Note: the PDK is modified. The flow below ran on ASAP7 with modified .lib files, in which the cells' delays, pin capacitances and power were randomly rescaled. The results are therefore not those of the original ASAP7. The other PDK files (.lef, .gds, wire RC) are unchanged.

[src/rtl/reg_wb_arbiter_pkg.sv]
// Shared types and constants for the register write-back arbiter.
// Register file geometry and the write-back request bundle.
package reg_arb_pkg;

   localparam int NUM_GPR = 32;
   localparam int ADDR_W  = 5;
   localparam int DATA_W  = 32;

   localparam logic [ADDR_W-1:0] ZERO_REG = 5'd0;

   typedef struct packed {
      logic              valid;
      logic [ADDR_W-1:0] addr;
      logic [DATA_W-1:0] data;
   } wb_req_t;

endpackage

[src/rtl/reg_wb_arbiter_if.sv]
// Write-back bus between execution units, issue stage and register file.
// The slave side is the arbiter, the master side drives requests.
interface reg_wb_arbiter_if #(
   parameter int NUM_REQ = 3,
   parameter int DATA_W  = 32,
   parameter int ADDR_W  = 5
);

   logic [NUM_REQ-1:0]        req_valid;
   logic [NUM_REQ*ADDR_W-1:0] req_addr;
   logic [NUM_REQ*DATA_W-1:0] req_data;
   logic [NUM_REQ-1:0]        req_ready;
   logic                      rsv_valid;
   logic [ADDR_W-1:0]         rsv_addr;
   logic                      rsv_ready;
   logic [31:0]               busy_vec;
   logic [ADDR_W-1:0]         REG_address_wr;
   logic                      REG_write_enable;
   logic [DATA_W-1:0]         REG_write_data;
   logic                      err_unreserved;

   modport slave (
      input  req_valid, req_addr, req_data,
      input  rsv_valid, rsv_addr,
      output req_ready, rsv_ready, busy_vec,
      output REG_address_wr, REG_write_enable,
      output REG_write_data, err_unreserved
   );

   modport master (
      output req_valid, req_addr, req_data,
      output rsv_valid, rsv_addr,
      input  req_ready, rsv_ready, busy_vec,
      input  REG_address_wr, REG_write_enable,
      input  REG_write_data, err_unreserved
   );

endinterface

[src/rtl/reg_wb_arbiter_rr_arbiter.sv]
// Combinational round-robin pick: first request at or after ptr.
// The pointer register is owned by the caller.
module rr_arbiter #(
   parameter int N = 3,
   localparam int PW = (N > 1) ? $clog2(N) : 1
) (
   input  logic [N-1:0]  req,
   input  logic [PW-1:0] ptr,
   output logic [N-1:0]  grant,
   output logic [PW-1:0] grant_idx,
   output logic          any
);

   int idx;

   // scan N positions starting at ptr, wrapping by explicit compare
   always_comb begin
      grant     = '0;
      grant_idx = '0;
      any       = 1'b0;
      idx       = 0;
      for (int k = 0; k < N; k++) begin
         idx = int'(ptr) + k;
         if (idx >= N) idx = idx - N;
         if (!any && req[idx]) begin
            any        = 1'b1;
            grant[idx] = 1'b1;
            grant_idx  = PW'(idx);
         end
      end
   end

endmodule

[src/rtl/reg_wb_arbiter.sv]
// Round-robin arbiter for the register-file write port with a
// pending-write scoreboard for long-latency results.
module reg_wb_arbiter #(
   parameter int NUM_REQ = 3,
   parameter int DATA_W  = 32,
   parameter int ADDR_W  = 5
) (
   input logic          clk,
   input logic          SYS_reset_n,
   reg_wb_arbiter_if.slave bus
);

   import reg_arb_pkg::*;

   localparam int PW = $clog2(NUM_REQ);

   logic [PW-1:0]      ptr_q, ptr_d, grant_idx;
   logic [NUM_REQ-1:0] grant;
   logic               any;
   wb_req_t            win;
   logic               real_wr, rsv_ok, unrsv;
   logic [NUM_GPR-1:0] busy_q, busy_d;
   logic               err_q;
   logic               we_q;
   logic [ADDR_W-1:0]  addr_q;
   logic [DATA_W-1:0]  data_q;

   rr_arbiter #(.N(NUM_REQ)) u_rr (
      .req       (bus.req_valid),
      .ptr       (ptr_q),
      .grant     (grant),
      .grant_idx (grant_idx),
      .any       (any)
   );

   assign bus.req_ready = grant;

   // select the granted requester's address and data
   always_comb begin
      win       = '0;
      win.valid = any;
      win.addr  = bus.req_addr[int'(grant_idx)*ADDR_W +: ADDR_W];
      win.data  = bus.req_data[int'(grant_idx)*DATA_W +: DATA_W];
   end

   assign real_wr = win.valid && (win.addr != ZERO_REG);
   assign bus.rsv_ready = (bus.rsv_addr == ZERO_REG) |
                          ~busy_q[bus.rsv_addr];
   assign rsv_ok  = bus.rsv_valid && bus.rsv_ready &&
                    (bus.rsv_addr != ZERO_REG);
   assign unrsv   = real_wr && (grant_idx != '0) &&
                    !busy_q[win.addr];

   // next pointer and scoreboard update
   always_comb begin
      ptr_d  = ptr_q;
      busy_d = busy_q;
      if (any) begin
         if (grant_idx == PW'(NUM_REQ-1)) ptr_d = '0;
         else                             ptr_d = grant_idx + 1'b1;
      end
      if (rsv_ok)  busy_d[bus.rsv_addr] = 1'b1;
      if (real_wr) busy_d[win.addr]     = 1'b0;
   end

   // arbitration state, scoreboard and registered write port
   always_ff @(posedge clk or negedge SYS_reset_n) begin
      if (!SYS_reset_n) begin
         ptr_q  <= '0;
         busy_q <= '0;
         err_q  <= 1'b0;
         we_q   <= 1'b0;
         addr_q <= '0;
         data_q <= '0;
      end else begin
         ptr_q  <= ptr_d;
         busy_q <= busy_d;
         err_q  <= err_q | unrsv;
         we_q   <= real_wr;
         if (real_wr) begin
            addr_q <= win.addr;
            data_q <= win.data;
         end
      end
   end

   assign bus.busy_vec         = busy_q;
   assign bus.err_unreserved   = err_q;
   assign bus.REG_write_enable = we_q;
   assign bus.REG_address_wr   = addr_q;
   assign bus.REG_write_data   = data_q;

endmodule

[src/flat_wrapper.sv]
// flat-port wrapper written by rule: the top's interface ports become plain ports
module reg_wb_arbiter_flat import reg_arb_pkg::*;
#(
   parameter int NUM_REQ = 3,
   parameter int DATA_W  = 32,
   parameter int ADDR_W  = 5
)
  (clk, SYS_reset_n, bus_req_valid, bus_req_addr, bus_req_data, bus_rsv_valid, bus_rsv_addr, bus_req_ready, bus_rsv_ready, bus_busy_vec, bus_REG_address_wr, bus_REG_write_enable, bus_REG_write_data, bus_err_unreserved);
  reg_wb_arbiter_if #(.NUM_REQ(NUM_REQ), .DATA_W(DATA_W), .ADDR_W(ADDR_W)) bus_i ();
  input logic clk;
  input logic SYS_reset_n;
  input wire logic [$bits(bus_i.req_valid)-1:0] bus_req_valid;
  input wire logic [$bits(bus_i.req_addr)-1:0] bus_req_addr;
  input wire logic [$bits(bus_i.req_data)-1:0] bus_req_data;
  input wire logic [$bits(bus_i.rsv_valid)-1:0] bus_rsv_valid;
  input wire logic [$bits(bus_i.rsv_addr)-1:0] bus_rsv_addr;
  output wire logic [$bits(bus_i.req_ready)-1:0] bus_req_ready;
  output wire logic [$bits(bus_i.rsv_ready)-1:0] bus_rsv_ready;
  output wire logic [$bits(bus_i.busy_vec)-1:0] bus_busy_vec;
  output wire logic [$bits(bus_i.REG_address_wr)-1:0] bus_REG_address_wr;
  output wire logic [$bits(bus_i.REG_write_enable)-1:0] bus_REG_write_enable;
  output wire logic [$bits(bus_i.REG_write_data)-1:0] bus_REG_write_data;
  output wire logic [$bits(bus_i.err_unreserved)-1:0] bus_err_unreserved;
  assign bus_i.req_valid = bus_req_valid;
  assign bus_i.req_addr = bus_req_addr;
  assign bus_i.req_data = bus_req_data;
  assign bus_i.rsv_valid = bus_rsv_valid;
  assign bus_i.rsv_addr = bus_rsv_addr;
  assign bus_req_ready = bus_i.req_ready;
  assign bus_rsv_ready = bus_i.rsv_ready;
  assign bus_busy_vec = bus_i.busy_vec;
  assign bus_REG_address_wr = bus_i.REG_address_wr;
  assign bus_REG_write_enable = bus_i.REG_write_enable;
  assign bus_REG_write_data = bus_i.REG_write_data;
  assign bus_err_unreserved = bus_i.err_unreserved;
  reg_wb_arbiter #(.NUM_REQ(NUM_REQ), .DATA_W(DATA_W), .ADDR_W(ADDR_W)) u_core (.clk(clk), .SYS_reset_n(SYS_reset_n), .bus(bus_i));
endmodule
[config.mk]
export PLATFORM = asap7
export DESIGN_NAME = reg_wb_arbiter_flat
export DESIGN_NICKNAME = d
export VERILOG_FILES = /design/src/rtl/reg_wb_arbiter_pkg.sv /design/src/rtl/reg_wb_arbiter_if.sv /design/src/rtl/reg_wb_arbiter_rr_arbiter.sv /design/src/rtl/reg_wb_arbiter.sv /design/src/flat_wrapper.sv
export SDC_FILE = /design/constraint.sdc
export NUM_CORES = 1
export LEC_CHECK = 0
export ABC_AREA = 1
export BUFFER_PORTS_ARGS = -buffer_cell BUFx2_ASAP7_75t_R
export CAP_MARGIN = 20
export CORE_MARGIN = 2
export CORE_UTILIZATION = 55
export CORNER = TC
export CTS_CLUSTER_DIAMETER = 40
export DETAILED_ROUTE_END_ITERATION = 16
export GPL_TIMING_DRIVEN = 1
export PLACE_DENSITY = 0.85
export SLEW_MARGIN = 10
export SYNTH_ARGS = -nofsm -noshare
export SYNTH_HDL_FRONTEND = slang
export SYNTH_SLANG_ARGS = --single-unit
export TC_NLDM_LIB_FILES = /design/modified/asap7sc7p5t_AO_RVT_TT_nldm_211120.lib /design/modified/asap7sc7p5t_INVBUF_RVT_TT_nldm_220122.lib /design/modified/asap7sc7p5t_OA_RVT_TT_nldm_211120.lib /design/modified/asap7sc7p5t_SIMPLE_RVT_TT_nldm_211120.lib /design/modified/asap7sc7p5t_SEQ_RVT_TT_nldm_220123.lib
[constraint.sdc]
# times in ps, capacitances in fF
create_clock -name clk -period 1325 [get_ports clk]
set_input_delay 132.5 -clock clk [delete_from_list [all_inputs] [get_ports clk]]
set_output_delay 132.5 -clock clk [all_outputs]
set_load 3 [all_outputs]
[asap7_excerpts/config.mk]
# Excerpt of asap7/config.mk
# The design's config.mk overrides what is set with ?=.
export DONT_USE_CELLS          = *x1p*_ASAP7* *xp*_ASAP7*
export DONT_USE_CELLS          += SDF* ICG*
export IO_PLACER_H             ?= M4
export IO_PLACER_V             ?= M5
export MIN_ROUTING_LAYER       ?= M2
export MIN_CLK_ROUTING_LAYER   ?= M4
export MAX_ROUTING_LAYER       ?= M7
[asap7_excerpts/tech.lef]
# Excerpt of asap7/lef/asap7_tech_1x_201209.lef
LAYER M1
  TYPE ROUTING ;
  DIRECTION VERTICAL ;
  PITCH 0.036 ;
  WIDTH 0.018 ;
END M1
LAYER M2
  TYPE ROUTING ;
  DIRECTION HORIZONTAL ;
  WIDTH 0.018 ;
  PITCH 0.045 0.036 ;
END M2
LAYER M3
  TYPE ROUTING ;
  DIRECTION VERTICAL ;
  PITCH 0.036 ;
  WIDTH 0.018 ;
END M3
LAYER M4
  TYPE ROUTING ;
  DIRECTION HORIZONTAL ;
  PITCH 0.048 ;
  WIDTH 0.024 ;
END M4
LAYER M5
  TYPE ROUTING ;
  DIRECTION VERTICAL ;
  PITCH 0.048 ;
  WIDTH 0.024 ;
END M5
LAYER M6
  TYPE ROUTING ;
  DIRECTION HORIZONTAL ;
  PITCH 0.064 ;
  WIDTH 0.032 ;
END M6
LAYER M7
  TYPE ROUTING ;
  DIRECTION VERTICAL ;
  PITCH 0.064 ;
  WIDTH 0.032 ;
  TYPE ROUTING ;
  DIRECTION VERTICAL ;
END M7
# Excerpt of asap7/lef/asap7sc7p5t_28_R_1x_220121a.lef
SITE asap7sc7p5t
  CLASS CORE ;
  SIZE 0.054 BY 0.270 ;
END asap7sc7p5t
[asap7_excerpts/setRC.tcl]
# Excerpt of asap7/setRC.tcl
# Resistance in kohm and capacitance in fF, per um of wire. Final timing uses extracted values instead.
set_layer_rc -layer M2 -resistance 4.62311E-02 -capacitance 1.84542E-01
set_layer_rc -layer M3 -resistance 3.63251E-02 -capacitance 1.53955E-01
set_layer_rc -layer M4 -resistance 2.03083E-02 -capacitance 1.89434E-01
set_layer_rc -layer M5 -resistance 1.93005E-02 -capacitance 1.71593E-01
set_layer_rc -layer M6 -resistance 1.18619E-02 -capacitance 1.76146E-01
set_layer_rc -layer M7 -resistance 1.25311E-02 -capacitance 1.47030E-01
set_wire_rc -signal -resistance 3.23151E-02 -capacitance 1.73323E-01
set_wire_rc -clock -resistance 5.13971E-02 -capacitance 1.44549E-01
[asap7_excerpts/modified/cells.lib]
/* modified .lib: these are not the original PDK's values */
/* Excerpt of the modified library that the flow read. Cells: for some kinds of gate, the type with
   the most total area after synthesis (run 1). Some cells of the worst setup path after synthesis
   (run 1) are included. Delay tables are given for some arcs of that path, cut to the rows and
   columns near its slews and loads. Further tables are examples, with their first few index points
   only. All files have the units and conditions of the first. Other cells, attributes and tables
   are omitted. */
/* /design/modified/asap7sc7p5t_AO_RVT_TT_nldm_211120.lib (modified) */
library (asap7sc7p5t_AO_RVT_TT_nldm_211120) {
  delay_model : table_lookup;
  capacitive_load_unit (1,ff);
  leakage_power_unit : "1pW";
  time_unit : "1ps";
  voltage_unit : "1V";
  nom_voltage : 0.7;
  lu_table_template (delay_template_7x7_x1) {
    variable_1 : input_net_transition;
    variable_2 : total_output_net_capacitance;
  }
  power_lut_template (power_template_7x7_x1) {
    variable_1 : input_transition_time;
    variable_2 : total_output_net_capacitance;
  }
  cell (AOI21x1_ASAP7_75t_R) {
    area : 0.11664;
    leakage_power () {
      value : 96.4888;
    }
    pin (Y) {
      direction : output;
      function : "(!A1 * !B) + (!A2 * !B)";
      max_capacitance : 23.04;
      timing () {
        related_pin : "A1";
        timing_sense : negative_unate;
        timing_type : combinational;
        cell_rise (delay_template_7x7_x1) {
          index_1 ("10, 20");
          index_2 ("2.88, 5.76, 11.52, 23.04");
          values ( \
            "18.5485, 29.142, 50.1394, 92.0555", \
            "20.922, 31.6169, 52.6865, 94.5123" \
          );
        }
      }
      internal_power () {
        related_pin : "B";
        when : "(!A1 * !A2)";
        rise_power (power_template_7x7_x1) {
          index_1 ("5, 10");
          index_2 ("0.36, 0.72, 1.44");
          values ( \
            "0.182633, 0.185475, 0.188942", \
            "0.178497, 0.182031, 0.185229" \
          );
        }
      }
    }
    pin (A1) {
      direction : input;
      capacitance : 1.00127;
      rise_capacitance : 0.988947;
      fall_capacitance : 1.00127;
    }
    pin (A2) {
      direction : input;
      capacitance : 0.86696;
      rise_capacitance : 0.86696;
      fall_capacitance : 0.866219;
    }
    pin (B) {
      direction : input;
      capacitance : 1.02093;
      rise_capacitance : 1.02093;
      fall_capacitance : 1.01916;
    }
  }
}
/* /design/modified/asap7sc7p5t_INVBUF_RVT_TT_nldm_220122.lib (modified) */
library (asap7sc7p5t_INVBUF_RVT_TT_nldm_211120) {
  lu_table_template (delay_template_7x7_x1) {
    variable_1 : input_net_transition;
    variable_2 : total_output_net_capacitance;
  }
  power_lut_template (power_template_7x7_x1) {
    variable_1 : input_transition_time;
    variable_2 : total_output_net_capacitance;
  }
  cell (BUFx2_ASAP7_75t_R) {
    area : 0.0729;
    leakage_power () {
      value : 106.412;
    }
    pin (Y) {
      direction : output;
      function : "A";
      max_capacitance : 92.16;
    }
    pin (A) {
      direction : input;
      capacitance : 0.630449;
      rise_capacitance : 0.630449;
      fall_capacitance : 0.630391;
    }
  }
  cell (BUFx3_ASAP7_75t_R) {
    area : 0.08748;
    pin (Y) {
      direction : output;
      function : "A";
      max_capacitance : 92.16;
      timing () {
        related_pin : "A";
        timing_sense : positive_unate;
        timing_type : combinational;
        cell_rise (delay_template_7x7_x1) {
          index_1 ("5, 10, 20");
          index_2 ("5.76, 11.52, 23.04");
          values ( \
            "22.1839, 30.1386, 45.6648", \
            "23.959, 31.9227, 47.4378", \
            "27.2306, 35.1088, 50.6296" \
          );
        }
      }
    }
    pin (A) {
      direction : input;
      capacitance : 0.742916;
      rise_capacitance : 0.742916;
      fall_capacitance : 0.742888;
    }
  }
  cell (INVx1_ASAP7_75t_R) {
    area : 0.04374;
    leakage_power () {
      value : 26.091;
    }
    pin (Y) {
      direction : output;
      function : "!A";
      max_capacitance : 46.08;
      internal_power () {
        related_pin : "A";
        rise_power (power_template_7x7_x1) {
          index_1 ("5, 10");
          index_2 ("0.72, 1.44");
          values ( \
            "0.133734, 0.137233", \
            "0.127861, 0.131162" \
          );
        }
      }
    }
    pin (A) {
      direction : input;
      capacitance : 0.564134;
      rise_capacitance : 0.564134;
      fall_capacitance : 0.563879;
    }
  }
  cell (INVx3_ASAP7_75t_R) {
    area : 0.0729;
    pin (Y) {
      direction : output;
      function : "!A";
      max_capacitance : 92.16;
      timing () {
        related_pin : "A";
        timing_sense : negative_unate;
        timing_type : combinational;
        cell_rise (delay_template_7x7_x1) {
          index_1 ("40, 80");
          index_2 ("2.88, 5.76");
          values ( \
            "15.2034, 20.6519", \
            "20.5562, 28.0438" \
          );
        }
      }
    }
    pin (A) {
      direction : input;
      capacitance : 1.60784;
      rise_capacitance : 1.60682;
      fall_capacitance : 1.60784;
    }
  }
  cell (INVx4_ASAP7_75t_R) {
    area : 0.08748;
    pin (Y) {
      direction : output;
      function : "!A";
      max_capacitance : 184.32;
      timing () {
        related_pin : "A";
        timing_sense : negative_unate;
        timing_type : combinational;
        cell_fall (delay_template_7x7_x1) {
          index_1 ("40, 80");
          index_2 ("5.76, 11.52, 23.04");
          values ( \
            "15.4905, 21.7083, 31.1412", \
            "20.5111, 29.1426, 41.7417" \
          );
        }
      }
    }
    pin (A) {
      direction : input;
      capacitance : 2.12617;
      rise_capacitance : 2.12585;
      fall_capacitance : 2.12617;
    }
  }
}
/* /design/modified/asap7sc7p5t_OA_RVT_TT_nldm_211120.lib (modified) */
library (asap7sc7p5t_OA_RVT_TT_nldm_211120) {
  lu_table_template (delay_template_7x7_x1) {
    variable_1 : input_net_transition;
    variable_2 : total_output_net_capacitance;
  }
  cell (OA21x2_ASAP7_75t_R) {
    area : 0.10206;
    leakage_power () {
      value : 74.6852;
    }
    pin (Y) {
      direction : output;
      function : "(A1 * B) + (A2 * B)";
      max_capacitance : 92.16;
      timing () {
        related_pin : "A1";
        timing_sense : positive_unate;
        timing_type : combinational;
        cell_rise (delay_template_7x7_x1) {
          index_1 ("5, 10");
          index_2 ("1.44, 2.88");
          values ( \
            "29.8696, 35.092", \
            "32.0233, 37.2422" \
          );
        }
      }
    }
    pin (A1) {
      direction : input;
      capacitance : 0.565778;
      rise_capacitance : 0.558088;
      fall_capacitance : 0.565778;
    }
    pin (A2) {
      direction : input;
      capacitance : 0.596589;
      rise_capacitance : 0.595602;
      fall_capacitance : 0.596589;
    }
    pin (B) {
      direction : input;
      capacitance : 0.584107;
      rise_capacitance : 0.584107;
      fall_capacitance : 0.576413;
    }
  }
}
/* /design/modified/asap7sc7p5t_SIMPLE_RVT_TT_nldm_211120.lib (modified) */
library (asap7sc7p5t_SIMPLE_RVT_TT_nldm_211120) {
  lu_table_template (delay_template_7x7_x1) {
    variable_1 : input_net_transition;
    variable_2 : total_output_net_capacitance;
  }
  cell (AND3x1_ASAP7_75t_R) {
    area : 0.08748;
    leakage_power () {
      value : 64.4864;
    }
    pin (Y) {
      direction : output;
      function : "(A * B * C)";
      max_capacitance : 46.08;
      timing () {
        related_pin : "A";
        timing_sense : positive_unate;
        timing_type : combinational;
        cell_rise (delay_template_7x7_x1) {
          index_1 ("5, 10");
          index_2 ("0.72, 1.44, 2.88");
          values ( \
            "30.4454, 35.703, 44.6943", \
            "32.2466, 37.5699, 46.458" \
          );
        }
      }
    }
    pin (A) {
      direction : input;
      capacitance : 0.483599;
      rise_capacitance : 0.483064;
      fall_capacitance : 0.483599;
    }
    pin (B) {
      direction : input;
      capacitance : 0.453472;
      rise_capacitance : 0.453472;
      fall_capacitance : 0.443703;
    }
    pin (C) {
      direction : input;
      capacitance : 0.452878;
      rise_capacitance : 0.452878;
      fall_capacitance : 0.442207;
    }
  }
  cell (NAND2x1_ASAP7_75t_R) {
    area : 0.08748;
    leakage_power () {
      value : 46.5301;
    }
    pin (Y) {
      direction : output;
      function : "(!A) + (!B)";
      max_capacitance : 46.08;
      timing () {
        related_pin : "A";
        timing_sense : negative_unate;
        timing_type : combinational;
        cell_rise (delay_template_7x7_x1) {
          index_1 ("5, 10, 20");
          index_2 ("0.72, 1.44");
          values ( \
            "10.9997, 14.1418", \
            "12.818, 16.0632", \
            "16.6957, 19.8798" \
          );
        }
      }
    }
    pin (A) {
      direction : input;
      capacitance : 0.910968;
      rise_capacitance : 0.910968;
      fall_capacitance : 0.877653;
    }
    pin (B) {
      direction : input;
      capacitance : 0.911105;
      rise_capacitance : 0.909736;
      fall_capacitance : 0.911105;
    }
  }
  cell (NOR2x1_ASAP7_75t_R) {
    area : 0.08748;
    leakage_power () {
      value : 64.8296;
    }
    pin (Y) {
      direction : output;
      function : "(!A * !B)";
      max_capacitance : 46.08;
      timing () {
        related_pin : "B";
        timing_sense : negative_unate;
        timing_type : combinational;
        cell_fall (delay_template_7x7_x1) {
          index_1 ("10, 20");
          index_2 ("0.72, 1.44, 2.88, 5.76");
          values ( \
            "9.60454, 12.2342, 17.4315, 27.3254", \
            "12.383, 15.7241, 21.059, 31.0569" \
          );
        }
      }
    }
    pin (A) {
      direction : input;
      capacitance : 0.931265;
      rise_capacitance : 0.896281;
      fall_capacitance : 0.931265;
    }
    pin (B) {
      direction : input;
      capacitance : 0.945977;
      rise_capacitance : 0.945977;
      fall_capacitance : 0.94368;
    }
  }
  cell (OR2x2_ASAP7_75t_R) {
    area : 0.08748;
    leakage_power () {
      value : 70.5874;
    }
    pin (Y) {
      direction : output;
      function : "(A) + (B)";
      max_capacitance : 92.16;
      timing () {
        related_pin : "A";
        timing_sense : positive_unate;
        timing_type : combinational;
        cell_rise (delay_template_7x7_x1) {
          index_1 ("5, 10, 20");
          index_2 ("1.44, 2.88");
          values ( \
            "22.0543, 26.0758", \
            "24.1572, 28.1976", \
            "28.1711, 32.1594" \
          );
        }
      }
    }
    pin (A) {
      direction : input;
      capacitance : 0.521919;
      rise_capacitance : 0.510322;
      fall_capacitance : 0.521919;
    }
    pin (B) {
      direction : input;
      capacitance : 0.536387;
      rise_capacitance : 0.536387;
      fall_capacitance : 0.535146;
    }
  }
  cell (TIEHIx1_ASAP7_75t_R) {
    area : 0.04374;
    leakage_power () {
      value : 0.491026;
    }
    pin (H) {
      direction : output;
      function : "1";
    }
  }
}
/* /design/modified/asap7sc7p5t_SEQ_RVT_TT_nldm_220123.lib (modified) */
library (asap7sc7p5t_SEQ_RVT_TT_nldm_220123) {
  lu_table_template (delay_template_7x7) {
    variable_1 : input_net_transition;
    variable_2 : total_output_net_capacitance;
  }
  power_lut_template (passive_power_template_7x1) {
    variable_1 : input_transition_time;
  }
  cell (DFFASRHQNx1_ASAP7_75t_R) {
    area : 0.37908;
    leakage_power () {
      value : 242.386;
    }
    pin (QN) {
      direction : output;
      function : "IQN";
      max_capacitance : 46.08;
      timing () {
        related_pin : "CLK";
        timing_sense : non_unate;
        timing_type : rising_edge;
        cell_fall (delay_template_7x7) {
          index_1 ("5, 10");
          index_2 ("5.76, 11.52");
          values ( \
            "108.065, 137.028", \
            "110.382, 139.352" \
          );
        }
      }
    }
    pin (CLK) {
      direction : input;
      capacitance : 0.476786;
      rise_capacitance : 0.476786;
      fall_capacitance : 0.474929;
      internal_power () {
        when : "(!D * !RESETN * !SETN * !QN)";
        rise_power (passive_power_template_7x1) {
          index_1 ("5, 10");
          values ( \
            "0.336438, 0.332776" \
          );
        }
      }
    }
    pin (D) {
      direction : input;
      capacitance : 0.578529;
      rise_capacitance : 0.578529;
      fall_capacitance : 0.575518;
    }
    pin (RESETN) {
      direction : input;
      capacitance : 0.761984;
      rise_capacitance : 0.761984;
      fall_capacitance : 0.759444;
    }
    pin (SETN) {
      direction : input;
      capacitance : 1.11183;
      rise_capacitance : 1.10956;
      fall_capacitance : 1.11183;
    }
    ff (IQN,IQNN) {
      clear : "!SETN";
      clocked_on : "CLK";
      next_state : "!D";
      preset : "!RESETN";
    }
  }
}
The following results are with the modified .lib, not the original.
======== Word level (Yosys, flattened, before mapping) ========
Cells that the tools add are included.
W data, S select, Z words.
word-level totals
  register bits after elaboration ......... 73
  bits of input ports ..................... 122
  output and inout bits ................... 75
cells by class
  add/subtract/negate cells ............... 6
  multiply operators ...................... 1
  $lt $le $gt $ge ......................... 13
  eq/ne operators ......................... 1
  shift-type cells ........................ 2
  multiplexer cells ....................... 38
  bitwise logic cells ..................... 8
  reduce and logical (&&, ||, !) cells .... 19
operators with widths
  kind                   count
  $mux W32               5
  $ge A32 B1 Y1 const B  3
  $lt A32 B4 Y1 const B  3
  $shiftx A96 B8 Y32     1
  $and A32 B32 Y32       1
  $not A32 Y32           1
  $or A32 B32 Y32        1
  $shiftx A15 B32 Y5     1
  $mux W1                16
  $logic_and A1 B1 Y1    12
  $lt A5 B6 Y1 const B   2
  $bmux W1 S5            2
  $demux W1 S5           2
  $ge A5 B1 Y1 const B   2
  $reduce_bool A5 Y1     2
  $mux W3                3
  $mux W2                4
  $sub A3 B2 Y4 const B  2
  $bmux W1 S2            3
  $demux W1 S2           3
  $ge A3 B2 Y1 const B   2
  $or A3 B3 Y3           2
  $logic_not A5 Y1       1
  $mul A2 B3 Y5 const B  1
  other kinds (10)       13

======== Depth between registers and ports, before layout ========
Gate-level depths: netlist (run 1).
  depth in word-level cells ............... 21
  mapped depth ............................ 21

======== Modules after synthesis ========
From an unflattened synthesis (run 1), not the netlist that was laid out.
second synthesis, totals
  cell total of the unflattened synthesis .. 687
  area total of the unflattened synthesis .. 85.264 µm²
modules (own cells, without submodules)
  module          times used  cells each  area each (µm²)
  reg_wb_arbiter  1           650         81.765
  rr_arbiter      1           37          3.499

======== Worst setup path before layout (run 1) ========
OpenSTA, ideal clock, no wires.
  kind .................................... flip-flop to flip-flop
  start point ............................. register u_core.ptr_q[0]
  end point ............................... register u_core.data_q[23], in the netlist u_core.bus.REG_write_data[23]
  library setup time ...................... 34.1 ps
  data arrival time ....................... 465.2 ps
  setup slack ............................. 825.7 ps
  cell stages (with the launch flop) ...... 18
  clock period less this slack ............ 499.3 ps
  cell sequence ........................... DFFASRHQNx1 > INVx3 > NAND2x1 > AOI21x1 > INVx1 > NAND2x1 > NOR2x1 > AOI21x1 > NAND2x1 > INVx2 > BUFx3 > NAND2x1 > AOI21x1 > NOR3x2 > AOI21x1 > INVx4 > BUFx3 > AOI21x1
on the way
  word-level cells in the longest chain between the ends .. 16
  elaborated cells on any way between the ends .. 35
  those cells by class .................... 5 x add/sub; 1 x mul; 3 x order compare; 2 x shift; 18 x mux; 6 x reduce/logical
ends and longest elaborated chain
  item                                                                    RTL line              text
  start, declared                                                         reg_wb_arbiter.sv:17  logic [PW-1:0] ptr_q, ptr_d, grant_idx;
  start signal, assigned                                                  reg_wb_arbiter.sv:76  ptr_q <= ptr_d;
  parallel branches: the longest is 16 deep, another holds $mul A2 B3 Y5  --
  end signal, assigned                                                    reg_wb_arbiter.sv:82  data_q <= win.data;
  end, declared                                                           reg_wb_arbiter.sv:26  logic [DATA_W-1:0] data_q;
Parallel ways; which one is timed is not known. The select of a mux whose other input is x is not followed.
A chain may end at the register's enable or synchronous reset.

======== Final worst setup path (run 1) ========
  start point ............................. register u_core.ptr_q[0]
  end point ............................... register u_core.data_q[12], in the netlist u_core.bus.REG_write_data[12]
Same word-level chain as after synthesis.

======== Cells and area after synthesis (run 1), for the excerpt's cell types ========
instances and area
  cell              count  area of all instances (µm²)
  DFFASRHQNx1       72     27.294
  AOI21x1           134    15.630
  INVx1             106    4.636
  NAND2x1           47     4.112
  OA21x2            40     4.082
  OR2x2             32     2.799
  NOR2x1            31     2.712
  BUFx2             27     1.968
  AND3x1            17     1.487
  BUFx3             8      0.700
  INVx3             2      0.146
  INVx4             1      0.087
  TIEHIx1           1      0.044
  other types (17)  82     12.889
  all cells         600    78.586

======== Cell delays on the worst setup path before layout (run 1) ========
OpenSTA, ideal clock, no wires.
start of the path
  kind .................................... flip-flop to flip-flop
  launch clock arrival .................... 0.0 ps
arcs
  cell         pins       edges         input transition (ps)  output load (fF)  cell delay (ps)  output arrival (ps)
  DFFASRHQNx1  CLK -> QN  rise -> fall  0.0                    5.87              106.3            106.3
  INVx3        A -> Y     fall -> rise  76.5                   4.50              24.2             130.5
  NAND2x1      B -> Y     rise -> fall  28.1                   2.64              20.2             150.7
  AOI21x1      A2 -> Y    fall -> rise  25.0                   0.56              13.4             164.1
  INVx1        A -> Y     rise -> fall  15.5                   0.88              8.6              172.7
  NAND2x1      A -> Y     fall -> rise  9.0                    0.95              13.5             186.2
  NOR2x1       B -> Y     rise -> fall  16.3                   1.73              15.5             201.7
  AOI21x1      A2 -> Y    fall -> rise  19.4                   2.64              20.4             222.1
  NAND2x1      B -> Y     rise -> fall  28.8                   2.69              20.6             242.7
  INVx2        A -> Y     fall -> rise  25.5                   2.56              13.7             256.4
  BUFx3        A -> Y     rise -> rise  15.6                   7.56              28.3             284.6
  NAND2x1      B -> Y     rise -> fall  26.5                   1.00              13.1             297.7
  AOI21x1      A1 -> Y    fall -> rise  15.0                   6.56              33.3             331.0
  NOR3x2       B -> Y     rise -> fall  58.9                   3.87              32.3             363.3
  AOI21x1      A2 -> Y    fall -> rise  38.4                   5.17              34.3             397.6
  INVx4        A -> Y     rise -> fall  50.2                   9.61              21.3             419.0
  BUFx3        A -> Y     fall -> fall  24.2                   8.66              32.9             451.9
  AOI21x1      A2 -> Y    fall -> rise  24.2                   0.58              13.3             465.2
end of the path
  data arrival time ....................... 465.2 ps
  data required time ...................... 1290.9 ps
  setup slack ............................. 825.7 ps

The following results are with the modified .lib, not the original.
==> metrics.yaml, run 1 <==
timing:
  rsz0062_at_grt: "false"
  worst_slew_pin_slew_ps: 154
  min_period_over_period_pct: 57.9
  finalClockSkew_ps: 5.58
  drv_slew: 0
  final-hold-violation-count: 0
  period_needed_ps: 767
  fin_setup_tns_ps: 0
  fmax_mhz: 1300
  hold_ws_ps: 58.9
  max_slew_margin_pct: 51.8
  setup_viol: 0
global_routing:
  grt_start_max_net_pins: 73
  grt_util_all_layers_pct: 10.8
  grt_first_pass_wirelength_mm: 3.42
  grt_overflow_total: 0
  grt_pass1_vias: 6184
power:
  power_mw: 0.570
  power_switching_mw: 0.284
  power.density_nw_per_um2: 5790
  ir_worst_vdd_mv: 2.19
  p_int_mw: 0.285
  seqPwrFrac_pct: 27.8
  power.share.clock_pct: 8.8
  leakage_nw: 45.4
  p_comb_share_pct: 63.4
  sw_frac_of_total_pct: 49.9
clocking:
  cts_resized: 0
  htreeDepth: 3
  cts_sinks: 72
  cts_tree: "done"
  cts_buffer_depth: 2
  ctsHoldBuffers: 0
  clk_latency_ps: 68
  cts_setup_buffers: 0
  cts_root_buffer: "BUFx4"
  cts_buffers: 9
  clk_pin_slew_ps: 25
hold_path:
  hold_class: "input pin to asynchronous set/reset pin"
route:
  drc: 0
  routed_wirelength_mm: 2.31
  wl_per_cell_um: 2.47
  drt_iter0_drc: 131
  vias: 6742
  antenna_left: 0
  viasPerCell: 7.22
  firstDrtPassIters: 3
die:
  boundaryPins: 197
  die-area_um2: 254
  die_x_um: 16.0
  die_y_um: 16.0
  core_area_um2: 138
  num_rows: 43
  initial_core_util_pct: 57.0
placement:
  detailed_place_hpwl_mm: 1.82
  gp_congestion: 0.599
  port_buffers: 195
  placed_area_um2: 95.3
setup_path:
  worst_setup_path_start_kind: "register"
  crit_chain: "INVx3 -> NAND2x1 -> AOI21x1 -> INVx1 -> NAND2x1 -> NOR2x1 -> AOI21x1 -> NAND2x2 -> BUFx3 -> INVx2 -> NOR2x1 -> AOI21x1 -> NOR2x2 -> AOI21x1 -> INVx4 -> AOI221x1 -> AOI21x1"
  crit_type: "register to register"
  crit_path_max_fanout: 64
  max_stage_delay_ps: 119
  ff2ff_setup_slack_ps: 558
  crit_family: "buffers and inverters"
  cpMostUsedCell: "AOI21x1"
  crit_required_ps: 1383
  arrival_ps: 826
  reg2reg_from: "u_core.ptr_q[0]$_DFFE_PN0P_"
  critPathCaptureType: "register"
  rr_endpoint: "u_core.bus.REG_write_data[12]$_DFFE_PN0P_"
  worst_r2r_path_depth: 17
  crit_path_top_delay_cell: "DFFASRHQNx1"
  cp.buffers_inverters: 5
run:
  cap_viol_max_count: 0
finish:
  final_nets: 965
  n_antenna_cell: 0
  drive_above_1_share_pct: 35.5
  stdcell_area_um2: 98.4
  syn_to_final_growth_pct: 25.2
status:
  status: "complete, no violations"
synthesis:
  yosysWarnings: 1
  syn_area_um2: 78.6
  avgSynthCellArea_um2: 0.131
  ys_types: 30
  syn_inst: 600
  ys_seq_area_share_pct: 34.7
  ys_ff_latch: 72
[synthesized netlist by cell type (all sizes together)]
master       n  area share, %
BUF         40            4.3
NAND3        5            1.0
AND2         2           0.22
NOR2        33            3.8
AO22        15            2.5
AND3        17            1.9
AOI221      32            8.3
OR4          2           0.26
AOI22        2           0.37
TIEHI        1          0.056
TIELO        1          0.056
NOR3         2           0.58
NAND2       48            5.4
AOI21      134             20
OR2         32            3.6
OA21        40            5.2
INV        111            6.3
AO31         1           0.30
OR5          2           0.30
DFFASRHQN   72             35
AO21         8           0.89
[final cells by class]
cell class / instances / area, um^2
multi-input cells: 375 / 42.9
fillers: 728 / 39.5
flip-flops and latches: 72 / 27.3
repair buffers: 201 / 15.3
inverters: 111 / 4.99
tie cells: 73 / 3.19
well taps: 86 / 2.51
clock buffers: 14 / 2.11
clock inverters: 2 / 0.175
[flip-flops by register name (all words and copies together) (netlist names)]
signal,flops
u_core.bus.busy_vec,31
u_core.bus.REG_write_data,32
u_core.ptr_q,2
u_core.bus.REG_write_enable,1
u_core.bus.REG_address_wr,5
u_core.bus.err_unreserved,1
[logic make-up after synthesis]
group | Yosys count | synth area share (%)
other | 2 | 0.111
and+or+nand+nor | 143 | 17.1
DFF | 72 | 34.7
buffers and inverters | 151 | 10.6
AOI/OAI and AO/OA | 232 | 37.5
[layout by cell type, fill, tap and decap left out]
cell type	n
AOI21x1	134
BUFx8	2
AO21x1	8
INVx2	2
NOR2x1	31
AO31x2	1
BUFx10	2
BUFx3	3
OR2x2	32
AO22x1	15
DFFASRHQNx1	72
TIELOx1	1
AOI22x1	2
BUFx2	195
INVx3	2
NOR2x2	2
NOR3x1	1
NAND3x1	5
INVx4	3
NOR3x2	1
NAND2x1	47
TIEHIx1	72
AOI221x1	32
BUFx16f	2
BUFx24	1
OR5x1	2
AND3x1	17
BUFx4	9
BUFx6f	1
AND2x2	2
OR4x1	2
OA21x2	40
INVx1	106
NAND2x2	1
[power by group through the flow]
stage	sequential, mW	clock (mW)	combinational, mW
after global routing	0.160	0.0522	0.380
after CTS	0.158	0.0503	0.359
final	0.158	0.0502	0.361
after detailed placement	0.161	0	0.358
after global placement	0.160	0	0.352
after floorplan	0.158	0	0.294
[worst max path at each step]
stage                                     start                                         to  slack (ps)  cells past startpoint
CTS                 u_core.ptr_q[0]$_DFFE_PN0P_   u_core.bus.REG_write_data[8]$_DFFE_PN0P_         571                     17
global route        u_core.ptr_q[0]$_DFFE_PN0P_  u_core.bus.REG_write_data[13]$_DFFE_PN0P_         523                     17
detailed placement             bus_req_valid[2]   u_core.bus.REG_write_data[8]$_DFFE_PN0P_         567                     16
floorplan           u_core.ptr_q[0]$_DFFE_PN0P_  u_core.bus.REG_write_data[23]$_DFFE_PN0P_         826                     17
global placement               bus_req_valid[2]  u_core.bus.REG_write_data[13]$_DFFE_PN0P_         587                     15
finish              u_core.ptr_q[0]$_DFFE_PN0P_  u_core.bus.REG_write_data[12]$_DFFE_PN0P_         558                     17
[metrics by stage]
step           setup WS, ps  util, %  std cells
6_report                558     71.3        934
5_1_grt                 523     71.3        934
4_1_cts                 571     70.8        931
3_5_place_dp            567     69.1        915
3_3_place_gp            587     69.1        915
2_1_floorplan           826        -        671
[per-layer routing]
layer	share of wire, %	up-vias	wire (um)	GRT usage, %
M7	0	-	0	0
M6	0	0	0	0
M5	6.0	2	138	4.10
M4	16	106	377	4.80
M3	45	602	1040	20.5
M2	33	3622	753	23.6
M1	-	2410	-	-
No activity file was read; power rests on OpenSTA's default activity.
==> run 2: changes to the inputs <==
--- a/config.mk
+++ b/config.mk
@@ -9,12 +9,12 @@
 export BUFFER_PORTS_ARGS = -buffer_cell BUFx2_ASAP7_75t_R
 export CAP_MARGIN = 20
 export CORE_MARGIN = 2
-export CORE_UTILIZATION = 55
+export CORE_UTILIZATION = 53
 export CORNER = TC
 export CTS_CLUSTER_DIAMETER = 40
 export DETAILED_ROUTE_END_ITERATION = 16
 export GPL_TIMING_DRIVEN = 1
-export PLACE_DENSITY = 0.85
+export PLACE_DENSITY = 0.83
 export SLEW_MARGIN = 10
 export SYNTH_ARGS = -nofsm -noshare
 export SYNTH_HDL_FRONTEND = slang
==> constraint.sdc (replaced) <==
# times in ps, capacitances in fF
create_clock -name clk -period 780 [get_ports clk]
set_input_delay 78 -clock clk [delete_from_list [all_inputs] [get_ports clk]]
set_output_delay 78 -clock clk [all_outputs]
set_load 3 [all_outputs]
The following results are with the modified .lib, not the original.
==> run 2 against run 1 <==
  * Sequential cell count unchanged
  * Design area is 0.18% lower
  * Critical endpoint is now u_core.bus.REG_write_data[10]$_DFFE_PN0P_
  * Power grew 69%
  * Sequential power is 70% higher
  * Largest cell class unchanged
==> metrics.yaml, run 2 (synthesized netlist as in run 1, its figures left out) <==
status:
  status: "complete, no violations"
finish:
  multi_input_area_um2: 42.9
  n_antenna_cell: 0
  largest_reg_flops: 32
  final_common_cell: "BUFx2"
  final_nets: 963
  nFillCells: 791
  syn_to_final_growth_pct: 25.0
  ff_latch_area_um2: 27.3
  layout_common_cells: "BUFx2, AOI21x1, INVx1"
  drive_above_1_share_pct: 35.3
setup_path:
  crit_type: "register to register"
  reg2reg_from: "u_core.ptr_q[0]$_DFFE_PN0P_"
  arrival_ps: 759
  critPathCaptureType: "register"
  crit_start: "u_core.ptr_q[0]$_DFFE_PN0P_"
  worst_setup_path_start_kind: "register"
  rr_endpoint: "u_core.bus.REG_write_data[10]$_DFFE_PN0P_"
  worst_r2r_path_depth: 16
  ff2ff_setup_slack_ps: 78
  crit_required_ps: 837
  crit_path_max_fanout: 64
global_routing:
  grt_pass1_vias: 6106
  grt_first_pass_wirelength_mm: 3.48
  grt_overflow_total: 0
  grt_start_max_net_pins: 73
  grt_util_all_layers_pct: 10.4
timing:
  finalClockSkew_ps: 4.42
  fin_setup_tns_ps: 0
  worst_slew_pin_slew_ps: 163
  drv_slew: 0
  period_needed_ps: 702
  final-hold-violation-count: 0
  fmax_mhz: 1420
  hold_ws_ps: 20.3
  setup_viol: 0
  min_period_over_period_pct: 90.0
  rsz0062_at_grt: "false"
  max_slew_margin_pct: 49.1
clocking:
  cts_resized: 0
  htreeDepth: 3
  cts_root_buffer: "BUFx4"
  clk_pin_slew_ps: 24
  clk_latency_ps: 66
  cts_setup_buffers: 0
  cts_buffers: 9
  cts_sinks: 72
  ctsHoldBuffers: 0
  cts_tree: "done"
  cts_buffer_depth: 2
die:
  core_area_um2: 144
  die-area_um2: 262
  die_y_um: 16.2
  die_x_um: 16.2
  num_rows: 44
  initial_core_util_pct: 54.7
  boundaryPins: 197
power:
  leakage_nw: 45.2
  power.density_nw_per_um2: 9830
  ir_worst_vdd_mv: 2.40
route:
  viasPerCell: 7.17
  firstDrtPassIters: 4
  routed_wirelength_mm: 2.29
  antenna_left: 0
  wl_per_cell_um: 2.45
  drc: 0
  drt_iter0_drc: 188
  vias: 6693
placement:
  port_buffers: 195
  detailed_place_hpwl_mm: 1.81
  gp_congestion: 0.606
run:
  cap_viol_max_count: 0
hold_path:
  hold_class: "input pin to asynchronous set/reset pin"
[run 2: stage by stage]
step / area [um^2] / std cells / setup WS, ps / utilization [%] / power [mW]
floorplan: 81.7 / 671 / 281 / - / 0.769
global placement: 95.4 / 917 / 122 / 66.4 / 0.869
detailed placement: 95.4 / 917 / 108 / 66.4 / 0.880
CTS: 97.8 / 933 / 100 / 68.0 / 0.966
global route: 98.2 / 934 / 51.1 / 68.3 / 1.00
finish: 98.2 / 934 / 78.2 / 68.3 / 0.965
[run 2: layer usage]
layer / vias up / track usage (%) / wire length, um
M1: 2407 / - / -
M2: 3560 / 22.8 / 758
M3: 623 / 19.2 / 1010
M4: 103 / 5.68 / 401
M5: 0 / 3.75 / 119
M6: 0 / 0 / 0
M7: - / 0 / 0
[run 2: worst max path at each step]
| stage | endpoint | slack, ps | cells past startpoint |
|---|---|---|---|
| floorplan | u_core.bus.REG_write_data[23]$_DFFE_PN0P_ | 281 | 17 |
| detailed placement | u_core.bus.REG_write_data[10]$_DFFE_PN0P_ | 108 | 16 |
| finish | u_core.bus.REG_write_data[10]$_DFFE_PN0P_ | 78 | 16 |
| CTS | u_core.bus.REG_write_data[10]$_DFFE_PN0P_ | 100 | 16 |
| global placement | u_core.bus.REG_write_data[10]$_DFFE_PN0P_ | 122 | 12 |
| global route | u_core.bus.REG_write_data[10]$_DFFE_PN0P_ | 51 | 16 |
[run 2: critical path: stages (launching register included)]
cell and delay [ps]:
DFFASRHQNx1 118, INVx3 26, NAND2x1 23, AOI21x1 15, INVx1 9, NAND2x1 14, NOR2x1 17, AOI21x1 30
NAND2x2 27, INVx2 61, NOR2x1 31, AOI21x1 63, NOR2x2 35, AOI21x1 59, INVx4 69, AOI221x1 38
AOI21x1 15
[run 2: layout make-up]
| type | instances | share of cell area, % |
|---|---|---|
| Clock buffer | 15 | 2.36 |
| Tie cell | 73 | 3.25 |
| Tap cell | 88 | 2.61 |
| Timing Repair Buffer | 199 | 15.2 |
| Inverter | 111 | 5.08 |
| Multi-Input combinational cell | 375 | 43.6 |
| Clock inverter | 1 | 0.0891 |
| Sequential cell | 72 | 27.8 |
[run 2: where the power goes]
group          switching [mW]  internal, mW  leakage [nW]
Sequential             0.0315         0.237          10.5
Clock                  0.0420        0.0464          2.54
Combinational           0.407         0.202          32.1
==> run 3: changes to the inputs <==
--- a/config.mk
+++ b/config.mk
@@ -14,7 +14,8 @@
 export CTS_CLUSTER_DIAMETER = 40
 export DETAILED_ROUTE_END_ITERATION = 16
 export GPL_TIMING_DRIVEN = 1
-export PLACE_DENSITY = 0.83
+export PLACE_DENSITY_LB_ADDON = 0.25
+export SKIP_CTS_REPAIR_TIMING = 1
 export SLEW_MARGIN = 10
 export SYNTH_ARGS = -nofsm -noshare
 export SYNTH_HDL_FRONTEND = slang
The following results are with the modified .lib, not the original.
==> run 3 against run 2 <==
  * Power fell by 1.7%
  * Highest routed layer unchanged
  * Die area did not move
  * Largest power group unchanged
  * Critical endpoint is now u_core.bus.REG_write_data[4]$_DFFE_PN0P_
  * Non-clock buffer count is 2 higher
  * Worst setup slack better by 1.1 ps
  * Maximum frequency up 0.16%
  * Register-to-register slack is essentially flat
  * Global-route usage shrank 0.28 points
  * Core utilization shrank 0.12 points
  * Combinational power is essentially flat
  * First-iteration DRC count down 12%
  * Critical path type unchanged
  * Design area decreased by 0.18%
==> metrics.yaml, run 3 (synthesized netlist as in run 1, its figures left out) <==
placement:
  port_buffers: 195
  detailed_place_hpwl_mm: 1.76
  placedCellCount: 917
  place_ws_ps: 108
  gp_congestion: 0.585
clocking:
  cts_tree: "done"
  clk_latency_ps: 67
  cts_sinks: 72
  cts_root_buffer: "BUFx4"
  cts_buffer_depth: 2
  cts_buffers: 9
  clk_pin_slew_ps: 25
  htreeDepth: 3
power:
  power.density_nw_per_um2: 9670
  leakage_nw: 44.9
  power_mw: 0.948
  ir_worst_vdd_mv: 2.34
timing:
  final-hold-violation-count: 0
  worst_slew_pin_slew_ps: 171
  worst_slack_ps: 79.3
  drv_slew: 0
  min_period_over_period_pct: 89.8
  max_slew_margin_pct: 46.5
  fin_setup_tns_ps: 0
  rsz0062_at_grt: "false"
  finalClockSkew_ps: 4.58
  setup_viol: 0
  period_needed_ps: 701
  fmax_mhz: 1430
finish:
  final_common_cell: "BUFx2"
  layout_common_cells: "BUFx2, AOI21x1, INVx1"
  drive_above_1_share_pct: 35.4
  layout.cells.non_filler: 936
  n_antenna_cell: 0
  final_nets: 965
  syn_to_final_growth_pct: 24.7
  largest_reg_flops: 32
setup_path:
  crit_path_top_delay_cell: "DFFASRHQNx1"
  crit_path_max_fanout: 64
  arrival_ps: 759
  max_stage_delay_ps: 117
  cpMostUsedCell: "AOI21x1"
  ff2ff_setup_slack_ps: 79
  worst_setup_path_start_kind: "register"
  critPathCaptureType: "register"
  crit_required_ps: 838
  cp.buffers_inverters: 3
  crit_type: "register to register"
  crit_chain: "INVx3 -> NOR2x2 -> OR5x1 -> NAND2x2 -> BUFx3 -> AOI21x1 -> AOI21x1 -> NOR2x2 -> AOI21x1 -> INVx4 -> AOI221x1 -> AOI21x1"
  crit_family: "compound AO/OA/AOI/OAI gates"
die:
  core_area_um2: 144
  die_x_um: 16.2
  boundaryPins: 197
  die_y_um: 16.2
  die-area_um2: 262
  num_rows: 44
  initial_core_util_pct: 54.7
global_routing:
  grt_overflow_total: 0
  grt_util_all_layers_pct: 10.2
  grt_pass1_vias: 6028
  grt_start_max_net_pins: 73
  grt_first_pass_wirelength_mm: 3.37
route:
  antenna_left: 0
  viasPerCell: 7.10
  vias: 6645
  wl_per_cell_um: 2.39
  drc: 0
  drt_iter0_drc: 165
  firstDrtPassIters: 4
  routed_wirelength_mm: 2.24
run:
  cap_viol_max_count: 0
hold_path:
  hold_class: "input pin to asynchronous set/reset pin"
status:
  status: "complete, no violations"
run 3: cell count changes in the layout (fill, tap and decap cells not counted):
cell | previous run | this run
BUFx24 | 2 | 1
INVx4 | 2 | 4
BUFx8 | 2 | 0
BUFx16f | 0 | 1
INVx1 | 106 | 107
BUFx2 | 195 | 196
run 3: path summary, 6_finish.rpt:
kind | startpoint | depth (start not counted) | endpoint
hold reg to reg | u_core.bus.REG_write_data[2]$_DFFE_PN0P_ | 1 | u_core.bus.REG_write_data[2]$_DFFE_PN0P_
setup / recovery | u_core.ptr_q[1]$_DFFE_PN0P_ | 12 | u_core.bus.REG_write_data[4]$_DFFE_PN0P_
max in group asynchronous | SYS_reset_n | 5 | u_core.bus.busy_vec[29]$_DFF_PN0_
min in group clk | bus_req_data[76] | 3 | u_core.bus.REG_write_data[12]$_DFFE_PN0P_
setup reg to reg | u_core.ptr_q[1]$_DFFE_PN0P_ | 12 | u_core.bus.REG_write_data[4]$_DFFE_PN0P_
hold / removal | SYS_reset_n | 3 | u_core.bus.REG_write_data[4]$_DFFE_PN0P_
run 3: final cells by class:
cell class | instances | area (um^2)
clock buffer | 12 | 1.53
inverter | 111 | 4.99
fill | 761 | 45.7
tie | 73 | 3.19
multi-input combinational | 375 | 42.9
timing repair buffer | 201 | 15.3
clock inverter | 4 | 0.306
sequential | 72 | 27.3
tap | 88 | 2.57
run 3: through the flow:
| stage | cell area, um^2 | utilization [%] | hold WS (ps) |
|---|---|---|---|
| after global routing | 98.0 | 68.2 | 15.1 |
| after CTS | 97.2 | 67.6 | 20.9 |
| final | 98.0 | 68.2 | 18.7 |
| after detailed placement | 95.4 | 66.4 | 73.0 |
| after floorplan | 81.7 | - | 49.6 |
| after global placement | 95.4 | 66.4 | 72.5 |
run 3: power by group:
group          leakage (nW)  total (mW)  internal (mW)  switching (mW)
Combinational          32.6       0.607          0.203           0.405
Sequential             10.5       0.269          0.237          0.0319
Clock                  1.73      0.0725         0.0312          0.0413
run 3: layer usage:
layer / wire (um) / track usage (%) / share of wire (%) / up-vias
M7: 0 / 0 / 0 / -
M6: 0 / 0 / 0 / 0
M5: 123 / 3.55 / 5.5 / 0
M4: 324 / 4.56 / 14 / 118
M3: 1050 / 19.5 / 47 / 568
M2: 746 / 22.1 / 33 / 3549
M1: - / - / - / 2410
run 3: worst register-to-register path, stage delays in order (launching register included):
cell	delay, ps
DFFASRHQNx1	117
INVx3	27
NOR2x2	19
OR5x1	83
NAND2x2	32
BUFx3	67
AOI21x1	33
AOI21x1	60
NOR2x2	39
AOI21x1	61
INVx4	69
AOI221x1	69
AOI21x1	16
